This design was run with a modified .lib file in place of the original IHP SG13G2 PDK's. Gate delays, capacitances and power were changed (see the excerpt below), so these are not the results of the original IHP SG13G2. The PDK's .lef, .gds and wire RC files are unchanged.

`src/rtl/cordic_sequencer.sv`:
```
// Iterative CORDIC rotation controller: integer degrees in, quadrant-corrected cos/sin out (Q2.(W-2)).
// Defining CORDIC_SEQ_DIR_EN adds the o_dir rotation-direction output and its previous-angle register.
module cordic_sequencer #(
   parameter int ITER = 14,
   parameter int W    = 16
) (
   input  logic         clock,
   input  logic         reset,
   input  logic [15:0]  i_angle,
   input  logic         i_valid,
   output logic         i_ready,
   output logic [W-1:0] o_cos,
   output logic [W-1:0] o_sin,
   output logic         o_err,
   output logic         o_valid,
`ifdef CORDIC_SEQ_DIR_EN
   output logic         o_dir,
`endif
   input  logic         o_ready
);

   typedef enum logic [1:0] {
      S_IDLE = 2'd0,
      S_ITER = 2'd1,
      S_DONE = 2'd2
   } state_t;

   localparam logic [3:0] CNT_LAST = 4'(ITER - 1);

   state_t             state;
   state_t             state_nxt;
   logic [3:0]         cnt;
   logic [1:0]         quad;
   logic signed [17:0] x;
   logic signed [17:0] y;
   logic signed [17:0] z;
   logic signed [17:0] x_nxt;
   logic signed [17:0] y_nxt;
   logic signed [17:0] z_nxt;
   logic signed [17:0] tab;
   logic [W-1:0]       res_cos;
   logic [W-1:0]       res_sin;
   logic               accept;
   logic               bad_angle;
   logic [1:0]         q_in;
   logic [6:0]         r_in;

   // atan(2^-i) in degrees scaled by 128
   function automatic logic signed [17:0] atan_tab(input logic [3:0] i);
      case (i)
         4'd0:    atan_tab = 18'sd5760;
         4'd1:    atan_tab = 18'sd3400;
         4'd2:    atan_tab = 18'sd1797;
         4'd3:    atan_tab = 18'sd912;
         4'd4:    atan_tab = 18'sd458;
         4'd5:    atan_tab = 18'sd229;
         4'd6:    atan_tab = 18'sd115;
         4'd7:    atan_tab = 18'sd57;
         4'd8:    atan_tab = 18'sd29;
         4'd9:    atan_tab = 18'sd14;
         4'd10:   atan_tab = 18'sd7;
         4'd11:   atan_tab = 18'sd4;
         4'd12:   atan_tab = 18'sd2;
         4'd13:   atan_tab = 18'sd1;
         default: atan_tab = 18'sd0;
      endcase
   endfunction

   assign i_ready   = (state == S_IDLE);
   assign o_valid   = (state == S_DONE);
   assign accept    = i_valid && i_ready;
   assign bad_angle = (i_angle >= 16'd360);

   // Quadrant reduction of the incoming angle
   always_comb begin
      q_in = 2'd0;
      r_in = 7'd0;
      if (i_angle < 16'd90) begin
         q_in = 2'd0;
         r_in = i_angle[6:0];
      end else if (i_angle < 16'd180) begin
         q_in = 2'd1;
         r_in = 7'(i_angle - 16'd90);
      end else if (i_angle < 16'd270) begin
         q_in = 2'd2;
         r_in = 7'(i_angle - 16'd180);
      end else begin
         q_in = 2'd3;
         r_in = 7'(i_angle - 16'd270);
      end
   end

   // One micro-rotation step plus quadrant mapping of its result
   always_comb begin
      tab = atan_tab(cnt);
      if (!z[17]) begin
         x_nxt = x - (y >>> cnt);
         y_nxt = y + (x >>> cnt);
         z_nxt = z - tab;
      end else begin
         x_nxt = x + (y >>> cnt);
         y_nxt = y - (x >>> cnt);
         z_nxt = z + tab;
      end
      case (quad)
         2'd0:    begin res_cos = W'(x_nxt);  res_sin = W'(y_nxt);  end
         2'd1:    begin res_cos = W'(-y_nxt); res_sin = W'(x_nxt);  end
         2'd2:    begin res_cos = W'(-x_nxt); res_sin = W'(-y_nxt); end
         2'd3:    begin res_cos = W'(y_nxt);  res_sin = W'(-x_nxt); end
         default: begin res_cos = W'(x_nxt);  res_sin = W'(y_nxt);  end
      endcase
   end

   // Next-state logic
   always_comb begin
      state_nxt = state;
      case (state)
         S_IDLE: begin
            if (accept) state_nxt = bad_angle ? S_DONE : S_ITER;
            else        state_nxt = S_IDLE;
         end
         S_ITER: begin
            if (cnt == CNT_LAST) state_nxt = S_DONE;
            else                 state_nxt = S_ITER;
         end
         S_DONE: begin
            if (o_ready) state_nxt = S_IDLE;
            else         state_nxt = S_DONE;
         end
         default: state_nxt = S_IDLE;
      endcase
   end

   // State register and rotation datapath; results latch on the last iteration
   always_ff @(posedge clock) begin
      if (!reset) begin
         state <= S_IDLE;
         cnt   <= 4'd0;
         quad  <= 2'd0;
         x     <= 18'sd0;
         y     <= 18'sd0;
         z     <= 18'sd0;
         o_cos <= '0;
         o_sin <= '0;
         o_err <= 1'b0;
      end else begin
         state <= state_nxt;
         case (state)
            S_IDLE: begin
               if (accept) begin
                  if (bad_angle) begin
                     o_err <= 1'b1;
                     o_cos <= '0;
                     o_sin <= '0;
                  end else begin
                     o_err <= 1'b0;
                     x     <= 18'sd9949;
                     y     <= 18'sd0;
                     z     <= $signed({4'd0, r_in, 7'd0});
                     cnt   <= 4'd0;
                     quad  <= q_in;
                  end
               end
            end
            S_ITER: begin
               x   <= x_nxt;
               y   <= y_nxt;
               z   <= z_nxt;
               cnt <= cnt + 4'd1;
               if (cnt == CNT_LAST) begin
                  o_cos <= res_cos;
                  o_sin <= res_sin;
               end
            end
            default: begin
            end
         endcase
      end
   end

`ifdef CORDIC_SEQ_DIR_EN
   logic [15:0] prev;
   logic [8:0]  delta;

   // Angular step from the previous legal angle, modulo 360
   always_comb begin
      if (i_angle >= prev) delta = 9'(i_angle - prev);
      else                 delta = 9'(i_angle + 16'd360 - prev);
   end

   // Direction flag: forward for steps under a half turn, zero step keeps the old value
   always_ff @(posedge clock) begin
      if (!reset) begin
         prev  <= 16'd0;
         o_dir <= 1'b0;
      end else if (accept && !bad_angle) begin
         prev <= i_angle;
         if (delta == 9'd0)        o_dir <= o_dir;
         else if (delta < 9'd180)  o_dir <= 1'b1;
         else                      o_dir <= 1'b0;
      end
   end
`endif

endmodule
```
`config.mk`:
```
export PLATFORM = ihp-sg13g2
export DESIGN_NAME = cordic_sequencer
export DESIGN_NICKNAME = d
export VERILOG_FILES = /design/src/rtl/cordic_sequencer.sv
export SDC_FILE = /design/constraint.sdc
export NUM_CORES = 1
export LEC_CHECK = 0
export BUFFER_PORTS_ARGS = -buffer_cell sg13g2_buf_2
export CORE_MARGIN = 22
export CORE_UTILIZATION = 44
export DETAILED_ROUTE_END_ITERATION = 8
export HOLD_SLACK_MARGIN = 0.12
export LIB_FILES = /design/modified/sg13g2_stdcell_typ_1p20V_25C.lib
export PLACE_DENSITY_LB_ADDON = 0.05
export SYNTH_ARGS = -nofsm -noshare
export SYNTH_HDL_FRONTEND = slang
export SYNTH_SLANG_ARGS = --single-unit
export TNS_END_PERCENT = 1
```
`constraint.sdc`:
```
create_clock -name clock -period 4.8 [get_ports clock]
set_clock_uncertainty 0.2 [all_clocks]
set_input_delay 0.96 -clock clock [delete_from_list [all_inputs] [get_ports clock]]
set_output_delay 0.96 -clock clock [all_outputs]
set_load 0.02 [all_outputs]
```
`ihp-sg13g2_excerpts/config.mk`:
```
# Some lines of ihp-sg13g2/config.mk
# The design's config.mk overrides what is set with ?=.
export DONT_USE_CELLS += \
sg13g2_lgcp_1 \
sg13g2_sighold \
sg13g2_slgcp_1 \
sg13g2_dfrbp_2
export IO_PLACER_V ?= Metal2
export IO_PLACER_H ?= Metal3
export MIN_ROUTING_LAYER    ?= Metal2
export MAX_ROUTING_LAYER    ?= Metal5
```
`ihp-sg13g2_excerpts/tech.lef`:
```
# Some lines of ihp-sg13g2/lef/sg13g2_tech.lef
LAYER Metal1
  TYPE ROUTING ;
  DIRECTION HORIZONTAL ;
  PITCH 0.42 ;
  WIDTH 0.16 ;
END Metal1
LAYER Metal2
  TYPE ROUTING ;
  DIRECTION VERTICAL ;
  PITCH 0.48 ;
  WIDTH 0.20 ;
END Metal2
LAYER Metal3
  TYPE ROUTING ;
  DIRECTION HORIZONTAL ;
  PITCH 0.42 ;
  WIDTH 0.20 ;
END Metal3
LAYER Metal4
  TYPE ROUTING ;
  DIRECTION VERTICAL ;
  PITCH 0.48 ;
  WIDTH 0.20 ;
END Metal4
LAYER Metal5
  TYPE ROUTING ;
  DIRECTION HORIZONTAL ;
  PITCH 0.42 ;
  WIDTH 0.20 ;
END Metal5
# Some lines of ihp-sg13g2/lef/sg13g2_stdcell.lef
SITE CoreSite
  CLASS CORE ;
  SIZE 0.48 BY 3.78 ;
END CoreSite
```
`ihp-sg13g2_excerpts/setRC.tcl`:
```
# Some lines of ihp-sg13g2/setRC.tcl
# kohm/um and pF/um, for estimates until the routed wires are extracted.
set_layer_rc -layer Metal2 -resistance 2.53519E-03 -capacitance 1.69121E-04
set_layer_rc -layer Metal3 -resistance 1.54329E-03 -capacitance 1.82832E-04
set_layer_rc -layer Metal4 -resistance 6.31424E-04 -capacitance 1.66454E-04
set_layer_rc -layer Metal5 -resistance 6.84051E-04 -capacitance 8.57431E-05
set_wire_rc -signal -resistance 2.07259E-03 -capacitance 1.73072E-04
set_wire_rc -clock -resistance 2.48603E-03 -capacitance 1.44812E-04
```
`ihp-sg13g2_excerpts/modified/cells.lib`:
```
/* Modified .lib (not the original IHP SG13G2 values) */
/* An excerpt, not the whole library; the values are the modified ones that the flow read. Cells:
   for some kinds of gate, the type with the most instances after synthesis (run 1). Some cells of
   the worst setup path after layout (run 1) are included. Delay tables are given for some arcs of
   that path, cut to the rows and columns near its slews and loads. Further tables are examples,
   with their first few index points only. Everything else is left out. */
/* /design/modified/sg13g2_stdcell_typ_1p20V_25C.lib (modified) */
library (sg13g2_stdcell_typ_1p20V_25C) {
  delay_model : table_lookup;
  capacitive_load_unit (1,pf);
  leakage_power_unit : "1pW";
  time_unit : "1ns";
  voltage_unit : "1V";
  nom_voltage : 1.2;
  power_lut_template (POWER_7x7ds1) {
    variable_1 : input_transition_time;
    variable_2 : total_output_net_capacitance;
  }
  lu_table_template (TIMING_DELAY_7x7ds1) {
    variable_1 : input_net_transition;
    variable_2 : total_output_net_capacitance;
  }
  power_lut_template (passive_POWER_7x1ds1) {
    variable_1 : input_transition_time;
  }
  cell (sg13g2_a21oi_1) {
    area : 9.072;
    cell_leakage_power : 101.885;
    pin (Y) {
      direction : "output";
      function : "!((A1*A2)+B1)";
      max_capacitance : 0.3;
      timing () {
        related_pin : "A1";
        timing_sense : negative_unate;
        timing_type : combinational;
        cell_fall (TIMING_DELAY_7x7ds1) {
          index_1 ("0.0966, 0.174");
          index_2 ("0.001, 0.0234, 0.039");
          values ( \
            "0.0713779, 0.183338, 0.250527", \
            "0.090341, 0.221765, 0.292691" \
          );
        }
      }
    }
    pin (A1) {
      direction : "input";
      capacitance : 0.00394824;
    }
    pin (A2) {
      direction : "input";
      capacitance : 0.00399483;
    }
    pin (B1) {
      direction : "input";
      capacitance : 0.00377056;
    }
  }
  cell (sg13g2_and2_1) {
    area : 9.072;
    cell_leakage_power : 121.097;
    pin (X) {
      direction : "output";
      function : "(A*B)";
      max_capacitance : 0.3;
      timing () {
        related_pin : "A";
        timing_sense : positive_unate;
        timing_type : combinational;
        cell_rise (TIMING_DELAY_7x7ds1) {
          index_1 ("0.0186, 0.0966");
          index_2 ("0.001, 0.0234, 0.039");
          values ( \
            "0.0556899, 0.113469, 0.150179", \
            "0.0827292, 0.141326, 0.177972" \
          );
        }
      }
    }
    pin (A) {
      direction : "input";
      capacitance : 0.00361044;
    }
    pin (B) {
      direction : "input";
      capacitance : 0.00360129;
    }
  }
  cell (sg13g2_buf_1) {
    area : 7.2576;
    cell_leakage_power : 57.3648;
    pin (X) {
      direction : "output";
      function : "A";
      max_capacitance : 0.3;
    }
    pin (A) {
      direction : "input";
      capacitance : 0.00319138;
    }
  }
  cell (sg13g2_buf_2) {
    area : 9.072;
    pin (X) {
      direction : "output";
      function : "A";
      max_capacitance : 0.6;
      timing () {
        related_pin : "A";
        timing_sense : positive_unate;
        timing_type : combinational;
        cell_rise (TIMING_DELAY_7x7ds1) {
          index_1 ("0.0966, 0.174, 0.3294");
          index_2 ("0.078, 0.1296, 0.216");
          values ( \
            "0.162583, 0.218666, 0.312395", \
            "0.182686, 0.238838, 0.3326", \
            "0.212775, 0.2686, 0.362115" \
          );
        }
      }
    }
    pin (A) {
      direction : "input";
      capacitance : 0.00369316;
    }
  }
  cell (sg13g2_dfrbpq_1) {
    area : 48.9888;
    cell_leakage_power : 306.31;
    pin (Q) {
      direction : "output";
      function : "IQ";
      max_capacitance : 0.3;
      timing () {
        related_pin : "CLK";
        timing_sense : non_unate;
        timing_type : rising_edge;
        cell_rise (TIMING_DELAY_7x7ds1) {
          index_1 ("0.0186, 0.0966");
          index_2 ("0.039, 0.0648, 0.108");
          values ( \
            "0.254277, 0.323272, 0.438033", \
            "0.291009, 0.35966, 0.474496" \
          );
        }
      }
    }
    pin (CLK) {
      direction : "input";
      capacitance : 0.00288047;
      internal_power () {
        rise_power (passive_POWER_7x1ds1) {
          index_1 ("0.0186, 0.0966, 0.174");
          values ( \
            "0.00563387, 0.00543685, 0.00545032" \
          );
        }
      }
    }
    pin (D) {
      direction : "input";
      capacitance : 0.0014764;
    }
    pin (RESET_B) {
      direction : "input";
      capacitance : 0.00529013;
    }
    ff (IQ,IQN) {
      clear : "RESET_B'";
      clocked_on : "CLK";
      next_state : "D";
    }
  }
  cell (sg13g2_inv_1) {
    area : 5.4432;
    cell_leakage_power : 35.2818;
    pin (Y) {
      direction : "output";
      function : "!(A)";
      max_capacitance : 0.3;
      timing () {
        related_pin : "A";
        timing_sense : negative_unate;
        timing_type : combinational;
        cell_rise (TIMING_DELAY_7x7ds1) {
          index_1 ("0.0186, 0.0966, 0.174");
          index_2 ("0.001, 0.0234");
          values ( \
            "0.0172743, 0.0713134", \
            "0.0334601, 0.106998", \
            "0.0415458, 0.135265" \
          );
        }
      }
    }
    pin (A) {
      direction : "input";
      capacitance : 0.00295347;
    }
  }
  cell (sg13g2_mux2_1) {
    area : 18.144;
    cell_leakage_power : 125.633;
    pin (X) {
      direction : "output";
      function : "(!S*A0)+(S*A1)";
      max_capacitance : 0.3;
      timing () {
        related_pin : "A1";
        timing_sense : positive_unate;
        timing_type : combinational;
        cell_fall (TIMING_DELAY_7x7ds1) {
          index_1 ("0.0186, 0.0966");
          index_2 ("0.001, 0.0234");
          values ( \
            "0.0630458, 0.111649", \
            "0.0836388, 0.132884" \
          );
        }
      }
    }
    pin (A0) {
      direction : "input";
      capacitance : 0.00430985;
    }
    pin (A1) {
      direction : "input";
      capacitance : 0.00447115;
    }
    pin (S) {
      direction : "input";
      capacitance : 0.00782798;
    }
  }
  cell (sg13g2_nand2_1) {
    area : 7.2576;
    cell_leakage_power : 82.0581;
    pin (Y) {
      direction : "output";
      function : "!(A*B)";
      max_capacitance : 0.3;
    }
    pin (A) {
      direction : "input";
      capacitance : 0.0034054;
    }
    pin (B) {
      direction : "input";
      capacitance : 0.00351418;
    }
  }
  cell (sg13g2_nand4_1) {
    area : 10.8864;
    pin (Y) {
      direction : "output";
      function : "!(A*B*C*D)";
      max_capacitance : 0.3;
      timing () {
        related_pin : "B";
        timing_sense : negative_unate;
        timing_type : combinational;
        cell_fall (TIMING_DELAY_7x7ds1) {
          index_1 ("0.0186, 0.0966");
          index_2 ("0.0234, 0.039, 0.0648");
          values ( \
            "0.244214, 0.364101, 0.562426", \
            "0.2756, 0.396076, 0.595143" \
          );
        }
      }
    }
    pin (A) {
      direction : "input";
      capacitance : 0.00338782;
    }
    pin (B) {
      direction : "input";
      capacitance : 0.0035522;
    }
    pin (C) {
      direction : "input";
      capacitance : 0.0035743;
    }
    pin (D) {
      direction : "input";
      capacitance : 0.00353922;
    }
  }
  cell (sg13g2_nor2_1) {
    area : 7.2576;
    cell_leakage_power : 66.3388;
    pin (Y) {
      direction : "output";
      function : "!(A+B)";
      max_capacitance : 0.3;
      internal_power () {
        related_pin : "B";
        rise_power (POWER_7x7ds1) {
          index_1 ("0.0186, 0.0966, 0.174");
          index_2 ("0.001, 0.0234, 0.039");
          values ( \
            "0.00203968, 0.00242118, 0.00242347", \
            "0.00196351, 0.00218989, 0.00222233", \
            "0.00210421, 0.0021697, 0.00218708" \
          );
        }
      }
    }
    pin (A) {
      direction : "input";
      capacitance : 0.00337515;
    }
    pin (B) {
      direction : "input";
      capacitance : 0.00324016;
    }
  }
  cell (sg13g2_nor4_2) {
    area : 21.7728;
    pin (Y) {
      direction : "output";
      function : "!(A+B+C+D)";
      max_capacitance : 0.6;
      timing () {
        related_pin : "D";
        timing_sense : negative_unate;
        timing_type : combinational;
        cell_rise (TIMING_DELAY_7x7ds1) {
          index_1 ("0.0186, 0.0966, 0.174, 0.3294");
          index_2 ("0.001, 0.0468");
          values ( \
            "0.0448314, 0.244738", \
            "0.0623068, 0.263182", \
            "0.0751752, 0.282842", \
            "0.0931745, 0.324281" \
          );
        }
      }
    }
    pin (A) {
      direction : "input";
      capacitance : 0.00639236;
    }
    pin (B) {
      direction : "input";
      capacitance : 0.00634605;
    }
    pin (C) {
      direction : "input";
      capacitance : 0.00629599;
    }
    pin (D) {
      direction : "input";
      capacitance : 0.00614271;
    }
  }
  cell (sg13g2_o21ai_1) {
    area : 9.072;
    cell_leakage_power : 98.7792;
    pin (Y) {
      direction : "output";
      function : "!((A1+A2)*B1)";
      max_capacitance : 0.3;
      timing () {
        related_pin : "A1";
        timing_sense : negative_unate;
        timing_type : combinational;
        cell_rise (TIMING_DELAY_7x7ds1) {
          index_1 ("0.0186, 0.0966");
          index_2 ("0.001, 0.0234, 0.039");
          values ( \
            "0.0421101, 0.140885, 0.20852", \
            "0.0600694, 0.1613, 0.229113" \
          );
        }
      }
    }
    pin (A1) {
      direction : "input";
      capacitance : 0.00492246;
    }
    pin (A2) {
      direction : "input";
      capacitance : 0.00487728;
    }
    pin (B1) {
      direction : "input";
      capacitance : 0.00468606;
    }
  }
  cell (sg13g2_or2_1) {
    area : 9.072;
    cell_leakage_power : 62.0433;
    pin (X) {
      direction : "output";
      function : "(A+B)";
      max_capacitance : 0.3;
      timing () {
        related_pin : "B";
        timing_sense : positive_unate;
        timing_type : combinational;
        cell_fall (TIMING_DELAY_7x7ds1) {
          index_1 ("0.3294, 0.6408");
          index_2 ("0.001, 0.0234");
          values ( \
            "0.135495, 0.190234", \
            "0.171008, 0.231006" \
          );
        }
      }
    }
    pin (A) {
      direction : "input";
      capacitance : 0.0037525;
    }
    pin (B) {
      direction : "input";
      capacitance : 0.00349162;
    }
  }
  cell (sg13g2_tiehi) {
    area : 7.2576;
    cell_leakage_power : 60.9694;
    pin (L_HI) {
      direction : "output";
      function : "1";
    }
  }
  cell (sg13g2_xnor2_1) {
    area : 14.5152;
    cell_leakage_power : 163.604;
    pin (Y) {
      direction : "output";
      function : "!(A^B)";
      max_capacitance : 0.3;
      timing () {
        related_pin : "A";
        timing_sense : non_unate;
        timing_type : combinational;
        cell_rise (TIMING_DELAY_7x7ds1) {
          index_1 ("0.0186, 0.0966, 0.174");
          index_2 ("0.001, 0.0234, 0.039");
          values ( \
            "0.0364454, 0.124898, 0.185152", \
            "0.0548983, 0.146451, 0.206949", \
            "0.0663616, 0.165066, 0.226087" \
          );
        }
      }
      internal_power () {
        related_pin : "B";
        rise_power (POWER_7x7ds1) {
          index_1 ("0.0186, 0.0966, 0.174");
          index_2 ("0.001, 0.0234, 0.039");
          values ( \
            "0.00596599, 0.0059412, 0.00580585", \
            "0.0057131, 0.00583134, 0.00580261", \
            "0.00571729, 0.0058418, 0.00580055" \
          );
        }
      }
    }
    pin (A) {
      direction : "input";
      capacitance : 0.00640884;
    }
    pin (B) {
      direction : "input";
      capacitance : 0.00580067;
    }
  }
}
```
(results with the modified .lib)
# Word-level counts from Yosys, hierarchy flattened
# Memories as Yosys holds them, arrays and structs flattened. A register that Yosys moved wholly into a read port is not among the register bits.
# Index checks and enable logic that the tools add are counted.
[classes]
add_sub_neg = 12
order_cmp = 4
n_eq_ne = 10
n_shift = 2
n_mux = 37
bitwise = 1
n_reduce_logical = 8
[ops]
columns = ["operator", "n"]
rows = [
  ["2-to-1 mux 18 bit", 9],
  ["case mux 16 bit (4 select lines)", 2],
  ["case mux 18 bit (2 select lines)", 3],
  ["2-to-1 mux 16 bit", 4],
  ["case mux 16 bit (2 select lines)", 2],
  ["adder 18 bit", 3],
  ["subtractor 18 bit", 3],
  [">>> shifter 18 x 4 -> 18 bit", 2],
  ["negation 16 bit", 2],
  ["2-to-1 mux 7 bit", 3],
  [">= comparator 16 x 9 -> 1 bit (second input constant)", 1],
  ["< comparator 16 x 7 -> 1 bit (second input constant)", 1],
  ["< comparator 16 x 8 -> 1 bit (second input constant)", 1],
  ["< comparator 16 x 9 -> 1 bit (second input constant)", 1],
  ["2-to-1 mux 4 bit", 4],
  ["2-to-1 mux 2 bit", 6],
  ["case mux 4 bit (2 select lines)", 1],
  ["subtractor 7 x 4 -> 7 bit (second input constant)", 1],
  ["subtractor 7 x 6 -> 7 bit (second input constant)", 1],
  ["subtractor 7 bit (second input constant)", 1],
  ["== test 2 bit (second input constant)", 3],
  ["case mux 2 bit (3 select lines)", 1],
  ["AND reduction 3 bit", 2],
  ["adder 4 x 1 -> 4 bit (second input constant)", 1],
  ["other kinds (11)", 16],
]
[totals]
reg_bits = 95
romBits = 208
input_bits = 20
wordCells = 84
n_memories = 1
[memory_table]
columns = ["memory", "words", "word_bits", "read_ports", "rd_ports_with_merged_regs", "wr", "line_no", "rtl"]
rows = [
  ["(name not given)", 16, 13, 1, 1, 0, "50", "case (i)"],
]

# Depth between registers and ports, before layout
# Gate-level depths: netlist (run 1).
[logic_depth]
ltp_word = 7
ltp_mapped = 28

# Worst setup path before layout (run 1)
# OpenSTA, ideal clock, no wires.
[synth_path]
kind = "flip-flop to flip-flop"
from = "register cnt[1]"
to = "register y[17]"
setup_ns = 0.122
t_arrival_ns = 2.777
required_ns = 4.478
setup_slack_ns = 1.701
path_stages_with_launch = 25
n_path_buf = 6
path_cell_list = "dfrbpq_1 -> buf_8 -> buf_16 -> buf_16 -> buf_8 -> buf_8 -> nor2_1 -> mux2_1 -> a221oi_1 -> buf_1 -> nor2b_1 -> and4_1 -> a21oi_1 -> mux2_1 -> a221oi_1 -> nand4_1 -> nand3_1 -> a221oi_1 -> o21ai_1 -> a21oi_1 -> or2_1 -> a221oi_1 -> xnor2_1 -> mux2_1 -> a21oi_1"
[synth_via]
elab_chain_cells = 4
[synth_rtl]
columns = ["element", "line_no", "rtl"]
rows = [
  ["start, declared", "32", "logic [3:0] cnt;"],
  ["start signal, assigned", "169", "cnt <= cnt + 4'd1;"],
  [">>> shifter 18 x 4 -> 18 bit (*)", "98, 102", ""],
  ["adder 18 bit / subtractor 18 bit (equally long branches)", "98, 102", ""],
  ["2-to-1 mux 18 bit (*)", "96", "if (!z[17]) begin"],
  ["case mux 18 bit (2 select lines) (*)", "148", "case (state)"],
  ["end signal, assigned", "167", "y <= y_nxt;"],
  ["end, declared", "35", "logic signed [17:0] y;"],
]
# Mark *: on every way between the ends. The rest lies on a longest branch, timed or not.
# A chain may end at the register's enable or synchronous reset.

# Worst setup path in the final report (run 1)
[layout_path]
from = "register cnt[1]"
to = "register o_cos[14]"
[layout_via]
elab_chain_cells = 7
[layout_rtl]
columns = ["element", "line_no", "rtl"]
rows = [
  [">>> shifter 18 x 4 -> 18 bit, on equally long branches", "-", ""],
  ["subtractor 18 bit, or another cell as far along", "97", "x_nxt = x - (y >>> cnt);"],
  ["2-to-1 mux 18 bit", "96", ""],
  ["negation 16 bit, on equally long branches", "108, 107", ""],
  ["case mux 16 bit (4 select lines)", "105", "case (quad)"],
  ["2-to-1 mux 16 bit", "170", "if (cnt == CNT_LAST) begin"],
  ["case mux 16 bit (2 select lines)", "148", ""],
  ["end signal, assigned", "171", "o_cos <= res_cos;"],
  ["end, declared", "12", "output logic [W-1:0] o_cos,"],
]
# Several ways; a longest one is shown, not always the timed one. The select of a mux whose other input is x is not followed.

# Use of the excerpt's cells after synthesis (run 1)
[synth_cells_by_type]
columns = ["cell_type", "n", "area_um2"]
rows = [
  ["nor2_1", 215, 1560.4],
  ["buf_1", 148, 1074.1],
  ["o21ai_1", 140, 1270.1],
  ["a21oi_1", 133, 1206.6],
  ["nand2_1", 133, 965.3],
  ["xnor2_1", 111, 1611.2],
  ["dfrbpq_1", 108, 5290.8],
  ["mux2_1", 75, 1360.8],
  ["inv_1", 59, 321.1],
  ["and2_1", 50, 453.6],
  ["buf_2", 38, 344.7],
  ["or2_1", 31, 281.2],
  ["nand4_1", 25, 272.2],
  ["nor4_2", 3, 65.3],
  ["tiehi", 1, 7.3],
  ["other types (24)", 504, 7028.5],
  ["all cells", 1774, 23113.1],
]

# Worst setup path after layout (run 1), arc by arc
# Extracted parasitics: loads include the wires, and delays are computed at the effective capacitance, not at the whole load.
[layout_launch]
kind = "flip-flop to flip-flop"
launch_clk_at_ns = 0.2703
[layout_arcs]
columns = ["cell_type", "pins", "edge_in_out", "wire_delay_in_ns", "in_slew_ns", "load_cap_pF", "arc_delay_ns"]
rows = [
  ["dfrbpq_1", "CLK -> Q", "rise -> rise", 0.0000, 0.0257, 0.0539, 0.2967],
  ["buf_2", "A -> X", "rise -> rise", 0.0014, 0.2139, 0.0785, 0.1901],
  ["buf_1", "A -> X", "rise -> rise", 0.0007, 0.1298, 0.0803, 0.2469],
  ["mux2_1", "S -> X", "rise -> fall", 0.0008, 0.2572, 0.0123, 0.1578],
  ["mux4_1", "A3 -> X", "fall -> fall", 0.0002, 0.0416, 0.0226, 0.1679],
  ["or3_1", "B -> X", "fall -> fall", 0.0002, 0.0661, 0.0109, 0.1392],
  ["a221oi_1", "A1 -> Y", "fall -> rise", 0.0001, 0.0448, 0.0058, 0.1660],
  ["buf_1", "A -> X", "rise -> rise", 0.0001, 0.1474, 0.0429, 0.1693],
  ["buf_1", "A -> X", "rise -> rise", 0.0009, 0.1404, 0.0328, 0.1462],
  ["a21oi_1", "A1 -> Y", "rise -> fall", 0.0003, 0.1090, 0.0182, 0.1624],
  ["nand3_1", "C -> Y", "fall -> rise", 0.0002, 0.1357, 0.0044, 0.0820],
  ["nand4_1", "B -> Y", "rise -> fall", 0.0000, 0.0579, 0.0397, 0.3854],
  ["or2_1", "B -> X", "fall -> fall", 0.0007, 0.4416, 0.0097, 0.1702],
  ["a21o_1", "A2 -> X", "fall -> fall", 0.0001, 0.0445, 0.0048, 0.1269],
  ["a221oi_1", "A1 -> Y", "fall -> rise", 0.0000, 0.0357, 0.0080, 0.1831],
  ["a221oi_1", "C1 -> Y", "rise -> fall", 0.0001, 0.1731, 0.0122, 0.1151],
  ["nor4_2", "D -> Y", "fall -> rise", 0.0002, 0.1246, 0.0314, 0.2018],
  ["nand3_1", "C -> Y", "rise -> fall", 0.0006, 0.2278, 0.0221, 0.2514],
  ["nor3_1", "C -> Y", "fall -> rise", 0.0002, 0.2172, 0.0202, 0.2155],
  ["nor2_1", "B -> Y", "rise -> fall", 0.0004, 0.2154, 0.0093, 0.0712],
  ["a21o_1", "A2 -> X", "fall -> fall", 0.0000, 0.0567, 0.0055, 0.1339],
  ["mux2_1", "A1 -> X", "fall -> fall", 0.0000, 0.0354, 0.0047, 0.0756],
  ["or3_1", "C -> X", "fall -> fall", 0.0000, 0.0264, 0.0048, 0.0999],
  ["a21oi_1", "A1 -> Y", "fall -> rise", 0.0000, 0.0301, 0.0031, 0.0654],
]
[layout_capture]
t_arrival_ns = 4.2973
required_ns = 4.7481
setup_slack_ns = 0.4508

(results with the modified .lib)
==> metrics.md, run 1 <==
| Metric | Value |
|---|---|
| Top cell type's share of synthesized area | 22.9% |
| Die Y | 273 µm |
| Total CTS buffers | 17 |
| CP Capture Type | flop |
| CP Launch Type | flop |
| Post-synth top area cell | dfrbpq_1 |
| Status | finished, violations left |
| Hpwl dp | 45800 µm |
| CTS sink count | 108 |
| Crit path max fanout | 8 |
| Skew-Pair Late Insertion Delay | 270 ps |
| Area growth from synthesis to layout | 8.24% |
| Cell Area, Placed | 23800 µm² |
| Gate Count Post-Synth | 1774 |
| Fmax | 0.230 GHz |
| Post-layout minimum cycle time | 4350 ps |
| Routed len/inst | 29.2 µm |
| Critical path data required time | 4750 ps |
| Top FF cell, synth | dfrbpq_1 |
| Max-fanout violation count | 1 |
| H-tree Lvls | 4 |
| Tap Cells | 0 |
| Min-Delay Path Class | flop to flop |
| CTS root buf | buf_8 |
| Worst slew pin tran | 568 ps |
| Post-route ant nets | 0 |
| GRT Util Overall | 10.1% |
| Drt total wl | 57100 µm |
| Synth area leaders | dfrbpq_1, xnor2_1, nor2_1, mux4_1, mux2_1 |
| Initial antenna violation count | 0 |
| Max-Cap Viols | 0 |
| Hold_buf cts | 26 |
| Netlist cell types | 39 |
| Fin nets | 1970 |
| Pin count of the biggest net entering global routing | 17 |
| Vias in the first global route | 12700 |
| Final core occ | 48.2% |
| RSZ-0062 raised after global routing | false |
| Commonest cells in the netlist | nor2_1, buf_1, o21ai_1 |
| FF+latch count, synth | 108 |
| Power Dens Cells | 61.8 nW/µm² |
| First-pass GRT wire length | 87800 µm |
| Synthesized area | 23100 µm² |
| GRT Residual Overflow | 0 |
| CTS tree | built |
| Max Slew Vio Count | 0 |
| Cts repair resizes | 0 |
| Global placer's final weighted congestion | 0.527 |
| Die width | 273 µm |
| Fillers | 3261 |
| Synth warn | 1 |
| Core area | 51900 µm² |
| Area of the multi-input gates | 15600 µm² |
| Hold Slack | 118 ps |
| Die area | 74600 µm² |
| Crit path DAT | 4300 ps |
| DRC viols | 0 |
| Mapped Avg Cell Area | 13.0 µm² |
| Crit Path Category | flop to flop |
| Worst Hold Depth | 2 |
| Number of diodes | 0 |
| Worst vdd ir | 0.00199 V |
| Lkg Pwr | 1750 nW |
| Clock-pin slew on the worst setup and hold paths | 30 ps |
| Initial Utilization | 44.5% |
| DR pass1 iterations | 5 |
| Hold Fails Final Rpt | 0 |
| Total design power | 1.55 mW |
| Headroom to the max-slew limit | 77.3% |
| Port Buffers | 54 |
| DR vias | 12900 |
| Setup TNS | 0 ps |
| Seq/Total Area, Yosys | 22.9% |
| Most frequent cell after synthesis | nor2_1 |
| Share of cells above drive strength 1 | 4.97% |
| Number of top-level pins | 55 |
| Row cnt | 60 |
| Register area | 5290 µm² |
| Period utilisation layout | 90.6% |
| Reg2reg setup slack | 450 ps |
| Violated checks | max-fanout violations |
| Post-CTS Setup Inserts | 0 |
| Max Root-Sink Buffers | 2 |
| Iter 0 DRT Violations | 699 |
| R2R cell count | 23 |
| Final Instance Area | 25000 µm² |
| Vias per cell | 6.61 |
| Final setup vio count | 0 |
## final cells by class
| cell class | count | area share, % |
|---|---|---|
| clock inverter | 4 | 0.0870 |
| sequential | 108 | 21.1 |
| timing repair buffer | 257 | 8.87 |
| tie | 108 | 3.13 |
| inverter | 60 | 1.31 |
| clock buffer | 17 | 2.99 |
| multi-input combinational | 1398 | 62.5 |
## layer usage
metal   wire, µm  GRT usage [%]
Metal5        37              0
Metal4      1770         0.0176
Metal3     26800           17.1
Metal2     28400           24.1
## worst max-delay path, cell delays in order, from the launching register on
cell	delay (ps)
dfrbpq_1	300
buf_2	190
buf_1	250
mux2_1	160
mux4_1	170
or3_1	140
a221oi_1	170
buf_1	170
buf_1	150
a21oi_1	160
nand3_1	80
nand4_1	390
or2_1	170
a21o_1	130
a221oi_1	180
a221oi_1	120
nor4_2	200
nand3_1	250
nor3_1	220
nor2_1	70
a21o_1	130
mux2_1	80
or3_1	100
a21oi_1	70
## cells in the final DEF, fill, tap and decap left out, types with 50 or more instances in the layout
| cell | n |
|---|---|
| xnor2_1 | 111 |
| nand3_1 | 60 |
| o21ai_1 | 140 |
| buf_2 | 65 |
| a22oi_1 | 62 |
| nand2_1 | 133 |
| buf_1 | 166 |
| a21oi_1 | 133 |
| and2_1 | 50 |
| mux2_1 | 75 |
| nor2_1 | 215 |
| inv_1 | 63 |
| tiehi | 108 |
| dfrbpq_1 | 108 |
## cells by family after synthesis
group,after synthesis,share of synthesized area (%)
AO/OA/AOI/OAI,420,18.7
XOR/XNOR,154,9.67
buffers and inverters,267,9.48
flip-flops,108,22.9
multiplexers,115,12.5
other,1,0.0314
AND/OR/NAND/NOR,709,26.8
## registers in the layout, summed over array words and instances, names as in the netlist
register / flops
x: 18
y: 18
z: 18
o_cos: 16
o_sin: 16
tab: 13
cnt: 4
quad: 2
state: 2
o_err: 1
## where the power goes
group	switching [mW]	internal, mW	total (mW)
combinational	0.156	0.0654	0.222
clock	0.333	0.367	0.702
sequential	0.00204	0.621	0.623
## final timing paths
check	endpoint	from
setup / recovery	o_cos[14]	cnt[1]
hold / removal	x[17]	x[17]
setup reg to reg	o_cos[14]	cnt[1]
hold reg to reg	x[17]	x[17]
## through the flow
step,std cells,setup WS [ps]
CTS,1952,481
detailed placement,1905,511
floorplan,1881,1700
finish,1952,451
global route,1952,168
global placement,1905,504
No activity file was read; power rests on OpenSTA's default activity.
==> run 2: changes to the inputs <==
==> constraint.sdc (replaced) <==
create_clock -name clock -period 4.5 [get_ports clock]
set_clock_uncertainty 0.2 [all_clocks]
set_input_delay 0.45 -clock clock [delete_from_list [all_inputs] [get_ports clock]]
set_output_delay 0.45 -clock clock [all_outputs]
set_load 0.02 [all_outputs]
(results with the modified .lib)
==> run 2 against run 1 <==
  * Worst hold slack worse by 2.6 ps
  * The run still ends with max-fanout violations unresolved
  * First-iteration DRC count is 11% higher
  * Setup slack worse by 120 ps
  * Critical path type unchanged
  * Power is 7.2% higher
==> metrics.md, run 2 (synthesized netlist as in run 1, its figures left out) <==
| Metric | Value |
|---|---|
| Max Slew Vio Count | 0 |
| CP Buf/Inv Count | 2 |
| H-tree Lvls | 4 |
| Final Instance Area | 25100 µm² |
| Die Y | 273 µm |
| Cts repair resizes | 0 |
| RR Startpoint | cnt[0] |
| Share of power burned in registers | 40.1% |
| Crit path cell chain | buf_1 > buf_1 > mux4_1 > nand2_1 > nand3_1 > a221oi_1 > nand4_1 > a21oi_2 > nor2_1 > a221oi_1 > a21oi_2 > nand4_1 > nand3_1 > a221oi_1 > nor3_1 > a21oi_1 > xnor2_1 > xnor2_1 > nand4_1 > nand3_1 |
| Fmax | 0.240 GHz |
| RSZ-0062 raised after global routing | false |
| CP startpoint | cnt[0] |
| Crit path max fanout | 8 |
| Net Sw Power | 0.530 mW |
| Clock-pin slew on the worst setup and hold paths | 30 ps |
| Port Buffers | 54 |
| Max Root-Sink Buffers | 2 |
| Number of top-level pins | 55 |
| R2R cell count | 20 |
| Final setup vio count | 0 |
| Clock share of power | 45.2% |
| CP delay by family, top | compound AO/OA/AOI/OAI gates |
| Gr busiest metal | Metal2 |
| Min-Delay Path Class | flop to flop |
| Global placer's final weighted congestion | 0.545 |
| Core area | 51900 µm² |
| Total CTS buffers | 17 |
| Switching share of power | 32.0% |
| Int Pwr | 1.13 mW |
| Skew-Pair Late Insertion Delay | 280 ps |
| Number of diodes | 0 |
| Die width | 273 µm |
| DR pass1 iterations | 4 |
| Hold Path End | o_sin[10] |
| Headroom to the max-slew limit | 78.2% |
| Worst slew pin tran | 547 ps |
| Largest regs | x x18, y x18, z x18 |
| Max-Cap Viols | 0 |
| Iter 0 DRT Violations | 773 |
| # placed instances | 1927 |
| Share of cells above drive strength 1 | 5.08% |
| Cell Count, Final, Fillers Out | 1967 |
| Metal3 Track Usage GR | 17.5% |
| DR vias | 12900 |
| Fin nets | 1985 |
| Hpwl dp | 47100 µm |
| Post-route ant nets | 0 |
| Status | finished, violations left |
| Reg2reg setup slack | 330 ps |
| Routed len/inst | 29.4 µm |
| Setup TNS | 0 ps |
| Critical path data required time | 4460 ps |
| Worst path depth | 20 |
| Post-layout minimum cycle time | 4170 ps |
| Die area | 74600 µm² |
| Cell Area, Placed | 24000 µm² |
| CTS tree | built |
| Violated checks | max-fanout violations |
| RR Endpoint | o_cos[15] |
| GRT Residual Overflow | 0 |
| Slowest CP cell | a221oi_1 |
| Hold Fails Final Rpt | 0 |
| Initial antenna violation count | 0 |
| Period utilisation layout | 92.7% |
| Power Dens Cells | 66.1 nW/µm² |
| Drt total wl | 57900 µm |
| Hold_sp | o_sin[10] |
| GRT Util Overall | 10.2% |
| CP Capture Type | flop |
| Most common cell after layout, fill and taps aside | nor2_1 |
| CP Launch Type | flop |
| Total design power | 1.66 mW |
| Crit Path Category | flop to flop |
| Vias per cell | 6.58 |
| Worst vdd ir | 0.000765 V |
| First-pass GRT wire length | 87900 µm |
| Initial Utilization | 44.5% |
| CTS root buf | buf_8 |
| Gate power share | 14.7% |
| CP max stage delay | 390 ps |
| Crit path DAT | 4130 ps |
| Leading cell types in the layout, fill and taps excluded | nor2_1, buf_1, o21ai_1 |
| Vias in the first global route | 12800 |
| Max-fanout violation count | 1 |
| Pin count of the biggest net entering global routing | 17 |
| CTS sink count | 108 |
| Lkg Pwr | 1750 nW |
| Area growth from synthesis to layout | 8.49% |
| DRC viols | 0 |
| Row cnt | 60 |
| Metal4 GRT Util | 0.334% |
| Metal2 usage | 23.5% |
| Worst Hold Depth | 2 |
| Tap Cells | 0 |
[run 2: area by class of cell]
cell class	count	area (µm²)
Fill cell	3238	26800
Multi-Input combinational cell	1398	15600
Sequential cell	108	5290
Timing Repair Buffer	272	2280
Tie cell	108	784
Clock buffer	17	749
Inverter	60	328
Clock inverter	4	21.8
[run 2: worst max path at each step]
stage / endpoint / slack, ps
5_1_grt: o_cos[15] / 5
3_5_place_dp: o_cos[15] / 390
3_3_place_gp: o_cos[15] / 390
4_1_cts: o_cos[15] / 360
6_report: o_cos[15] / 330
2_1_floorplan: y[17] / 1400
[run 2: power by group through the flow]
stage	combinational, mW	clock (mW)	sequential [mW]
6_report	0.244	0.750	0.664
5_1_grt	0.268	0.803	0.664
4_1_cts	0.241	0.767	0.664
3_5_place_dp	0.238	0	0.670
3_3_place_gp	0.236	0	0.670
2_1_floorplan	0.182	0	0.669
[run 2: layer usage]
| layer | wire (µm) | up-vias |
|---|---|---|
| Metal2 | 27700 | 5991 |
| Metal3 | 27500 | 373 |
| Metal5 | 289 | - |
| Metal4 | 2470 | 15 |
| Metal1 | - | 6562 |
[run 2: through the flow]
step           utilization, %  hold slack (ps)  setup WS [ps]
2_1_floorplan               -             84.2           1400
3_3_place_gp             46.2             81.1            385
3_5_place_dp             46.2             84.1            395
4_1_cts                  48.3              121            360
5_1_grt                  48.3              128           4.88
6_report                 48.3              115            328
[run 2: what timing repair did]
| action | in CTS | in global routing |
|---|---|---|
| hold endpoints to repair | 17 | 0 |
| endpoints found under the setup margin | 0 | 1 |
| setup buffers | 0 | 2 |
| hold buffers | 17 | 0 |
[run 2: worst register-to-register path, stage by stage (launching register included)]
cell      delay, ps
dfrbpq_1        270
buf_1           160
buf_1           250
mux4_1          210
nand2_1          50
nand3_1         230
a221oi_1        370
nand4_1         270
a21oi_2         160
nor2_1          120
a221oi_1        230
a21oi_2         100
nand4_1          60
nand3_1         200
a221oi_1        390
nor3_1           90
a21oi_1         190
xnor2_1         230
xnor2_1         100
nand4_1         120
nand3_1          70
==> run 3: changes to the inputs <==
--- a/config.mk
+++ b/config.mk
@@ -6,8 +6,9 @@
 export NUM_CORES = 1
 export LEC_CHECK = 0
 export BUFFER_PORTS_ARGS = -buffer_cell sg13g2_buf_2
+export CORE_ASPECT_RATIO = 1.2
 export CORE_MARGIN = 22
-export CORE_UTILIZATION = 44
+export CORE_UTILIZATION = 55
 export DETAILED_ROUTE_END_ITERATION = 8
 export HOLD_SLACK_MARGIN = 0.12
 export LIB_FILES = /design/modified/sg13g2_stdcell_typ_1p20V_25C.lib
(results with the modified .lib)
==> run 3 against run 2 <==
  * The run still ends with max-fanout violations unresolved
  * Sequential power is essentially flat
  * Maximum frequency grew 2.0%
  * Cell area shrank 0.30%
  * Clock power is 3.1% lower
  * Non-clock buffer count fell by 10
  * Final cell count decreased by 0.51%
  * Sequential share of layout area is 0.064 points higher
  * Critical path depth rose by 3
  * Setup slack better by 83 ps
  * Utilization grew 12 points
  * Die area is 17% lower
  * Critical endpoint is now y[17]
==> metrics.md, run 3 (synthesized netlist as in run 1, its figures left out) <==
| Metric | Value |
|---|---|
| Number of diodes | 0 |
| Crit path DAT | 4030 ps |
| Period utilisation layout | 90.9% |
| Port Buffers | 54 |
| Pin count of the biggest net entering global routing | 17 |
| Drt total wl | 55500 µm |
| Crit Path Category | flop to flop |
| Core area | 41600 µm² |
| Power Dens Cells | 65.1 nW/µm² |
| GRT Util Overall | 11.7% |
| Lkg Pwr | 1090 nW |
| Area of the multi-input gates | 15600 µm² |
| Fillers | 2409 |
| Iter 0 DRT Violations | 961 |
| Vias in the first global route | 12700 |
| Fmax | 0.245 GHz |
| Clock-pin slew on the worst setup and hold paths | 30 ps |
| H-tree Lvls | 4 |
| Initial Utilization | 55.5% |
| Clock share of power | 44.7% |
| Die Y | 269 µm |
| Max Slew Vio Count | 0 |
| Status | finished, violations left |
| CP Capture Type | flop |
| Area growth from synthesis to layout | 8.16% |
| DR vias | 13100 |
| DR pass1 iterations | 5 |
| GRT Residual Overflow | 0 |
| Register area | 5290 µm² |
| Vias per cell | 6.70 |
| Final setup vio count | 0 |
| Hpwl dp | 45200 µm |
| Switching share of power | 30.8% |
| Fin nets | 1975 |
| Share of cells above drive strength 1 | 4.55% |
| Die width | 231 µm |
| Worst slew pin tran | 501 ps |
| Max-Cap Viols | 0 |
| DRC viols | 0 |
| Share of power burned in registers | 40.8% |
| Total CTS buffers | 17 |
| Final core occ | 60.0% |
| Number of top-level pins | 55 |
| Critical path data required time | 4440 ps |
| Row cnt | 59 |
| CTS tree | built |
| Initial antenna violation count | 0 |
| CP Launch Type | flop |
| Most common cell after layout, fill and taps aside | nor2_1 |
| Post-layout minimum cycle time | 4090 ps |
| Gate power share | 14.5% |
| Largest regs | x x18, y x18, z x18 |
| Skew-Pair Late Insertion Delay | 290 ps |
| RSZ-0062 raised after global routing | false |
| Global placer's final weighted congestion | 0.533 |
| Die area | 62100 µm² |
| Worst vdd ir | 0.00248 V |
| Min-Delay Path Class | flop to flop |
| Int Pwr | 1.12 mW |
| CTS sink count | 108 |
| Post-route ant nets | 0 |
| Leading cell types in the layout, fill and taps excluded | nor2_1, buf_1, o21ai_1 |
| Max Root-Sink Buffers | 2 |
| Crit path max fanout | 8 |
| Max-fanout violation count | 1 |
| Tap Cells | 0 |
| First-pass GRT wire length | 85200 µm |
| Hold Fails Final Rpt | 0 |
| CTS root buf | buf_8 |
| Setup TNS | 0 ps |
| Violated checks | max-fanout violations |
| Routed len/inst | 28.3 µm |
| Headroom to the max-slew limit | 80.0% |
| Post-CTS Setup Inserts | 0 |
| Net Sw Power | 0.502 mW |
## run 3: changes by cell type in the layout (fill, tap and decap cells not counted), sizes merged
cell,delta
buf,-14
dlygate4sd3,+4
## run 3: final cells by class
cell class                 count  area share [%]
clock buffer                  17            3.00
clock inverter                 4          0.0871
inverter                      60            1.31
multi-input combinational   1398            62.5
sequential                   108            21.2
tie                          108            3.13
timing repair buffer         262            8.80
## run 3: what timing repair did
action                     4_1_cts  5_1_grt
hold buffers                    21        0
gates resized for setup          0        0
hold endpoints to repair        21        0
setup endpoints to repair        0        0
## run 3: final timing paths
check            start  slack [ps]  depth (start not counted)         to
max             cnt[1]         410                         23      y[17]
min reg2reg  o_sin[11]         120                          2  o_sin[11]
min          o_sin[11]         120                          2  o_sin[11]
max reg2reg     cnt[1]         410                         23      y[17]
## run 3: critical path, stage by stage, from the launching register on
cell and delay [ps]:
dfrbpq_1 260, buf_4 160, buf_2 190, mux2_1 150, mux4_1 160, nand2b_1 140
a221oi_1 220, buf_1 160, buf_1 150, nand4_1 210, a21oi_2 150, nor2_1 110
a221oi_1 190, a21oi_2 90, nand4_1 60, nand3_1 190, a221oi_1 380, nor3_1 80
a21oi_1 220, or2_1 130, a221oi_1 100, xnor2_1 90, mux2_1 120, a21oi_1 60
## run 3: power by group through the flow
stage	logic, mW	clock network [mW]	registers [mW]
after floorplan	0.182	0	0.669
after global placement	0.227	0	0.670
after detailed placement	0.230	0	0.670
after CTS	0.233	0.739	0.665
after global routing	0.258	0.778	0.664
final	0.236	0.727	0.665
## run 3: through the flow
stage | instance area (µm²) | std cells | hold slack [ps] | power, mW | setup WS [ps]
finish | 25000 | 1957 | 116 | 1.63 | 411
global route | 25000 | 1957 | 127 | 1.70 | 155
CTS | 25000 | 1957 | 121 | 1.64 | 444
detailed placement | 23900 | 1915 | 87.4 | 0.900 | 466
global placement | 23900 | 1915 | 74.7 | 0.897 | 503
floorplan | 23900 | 1881 | 84.2 | 0.851 | 1400
## run 3: per-layer routing
metal,global-route usage (%),up-vias,routed length [µm]
Metal1,-,6545,-
Metal2,28.5,6031,26700
Metal5,0,-,126
Metal3,18.6,528,24800
Metal4,0.663,10,3810
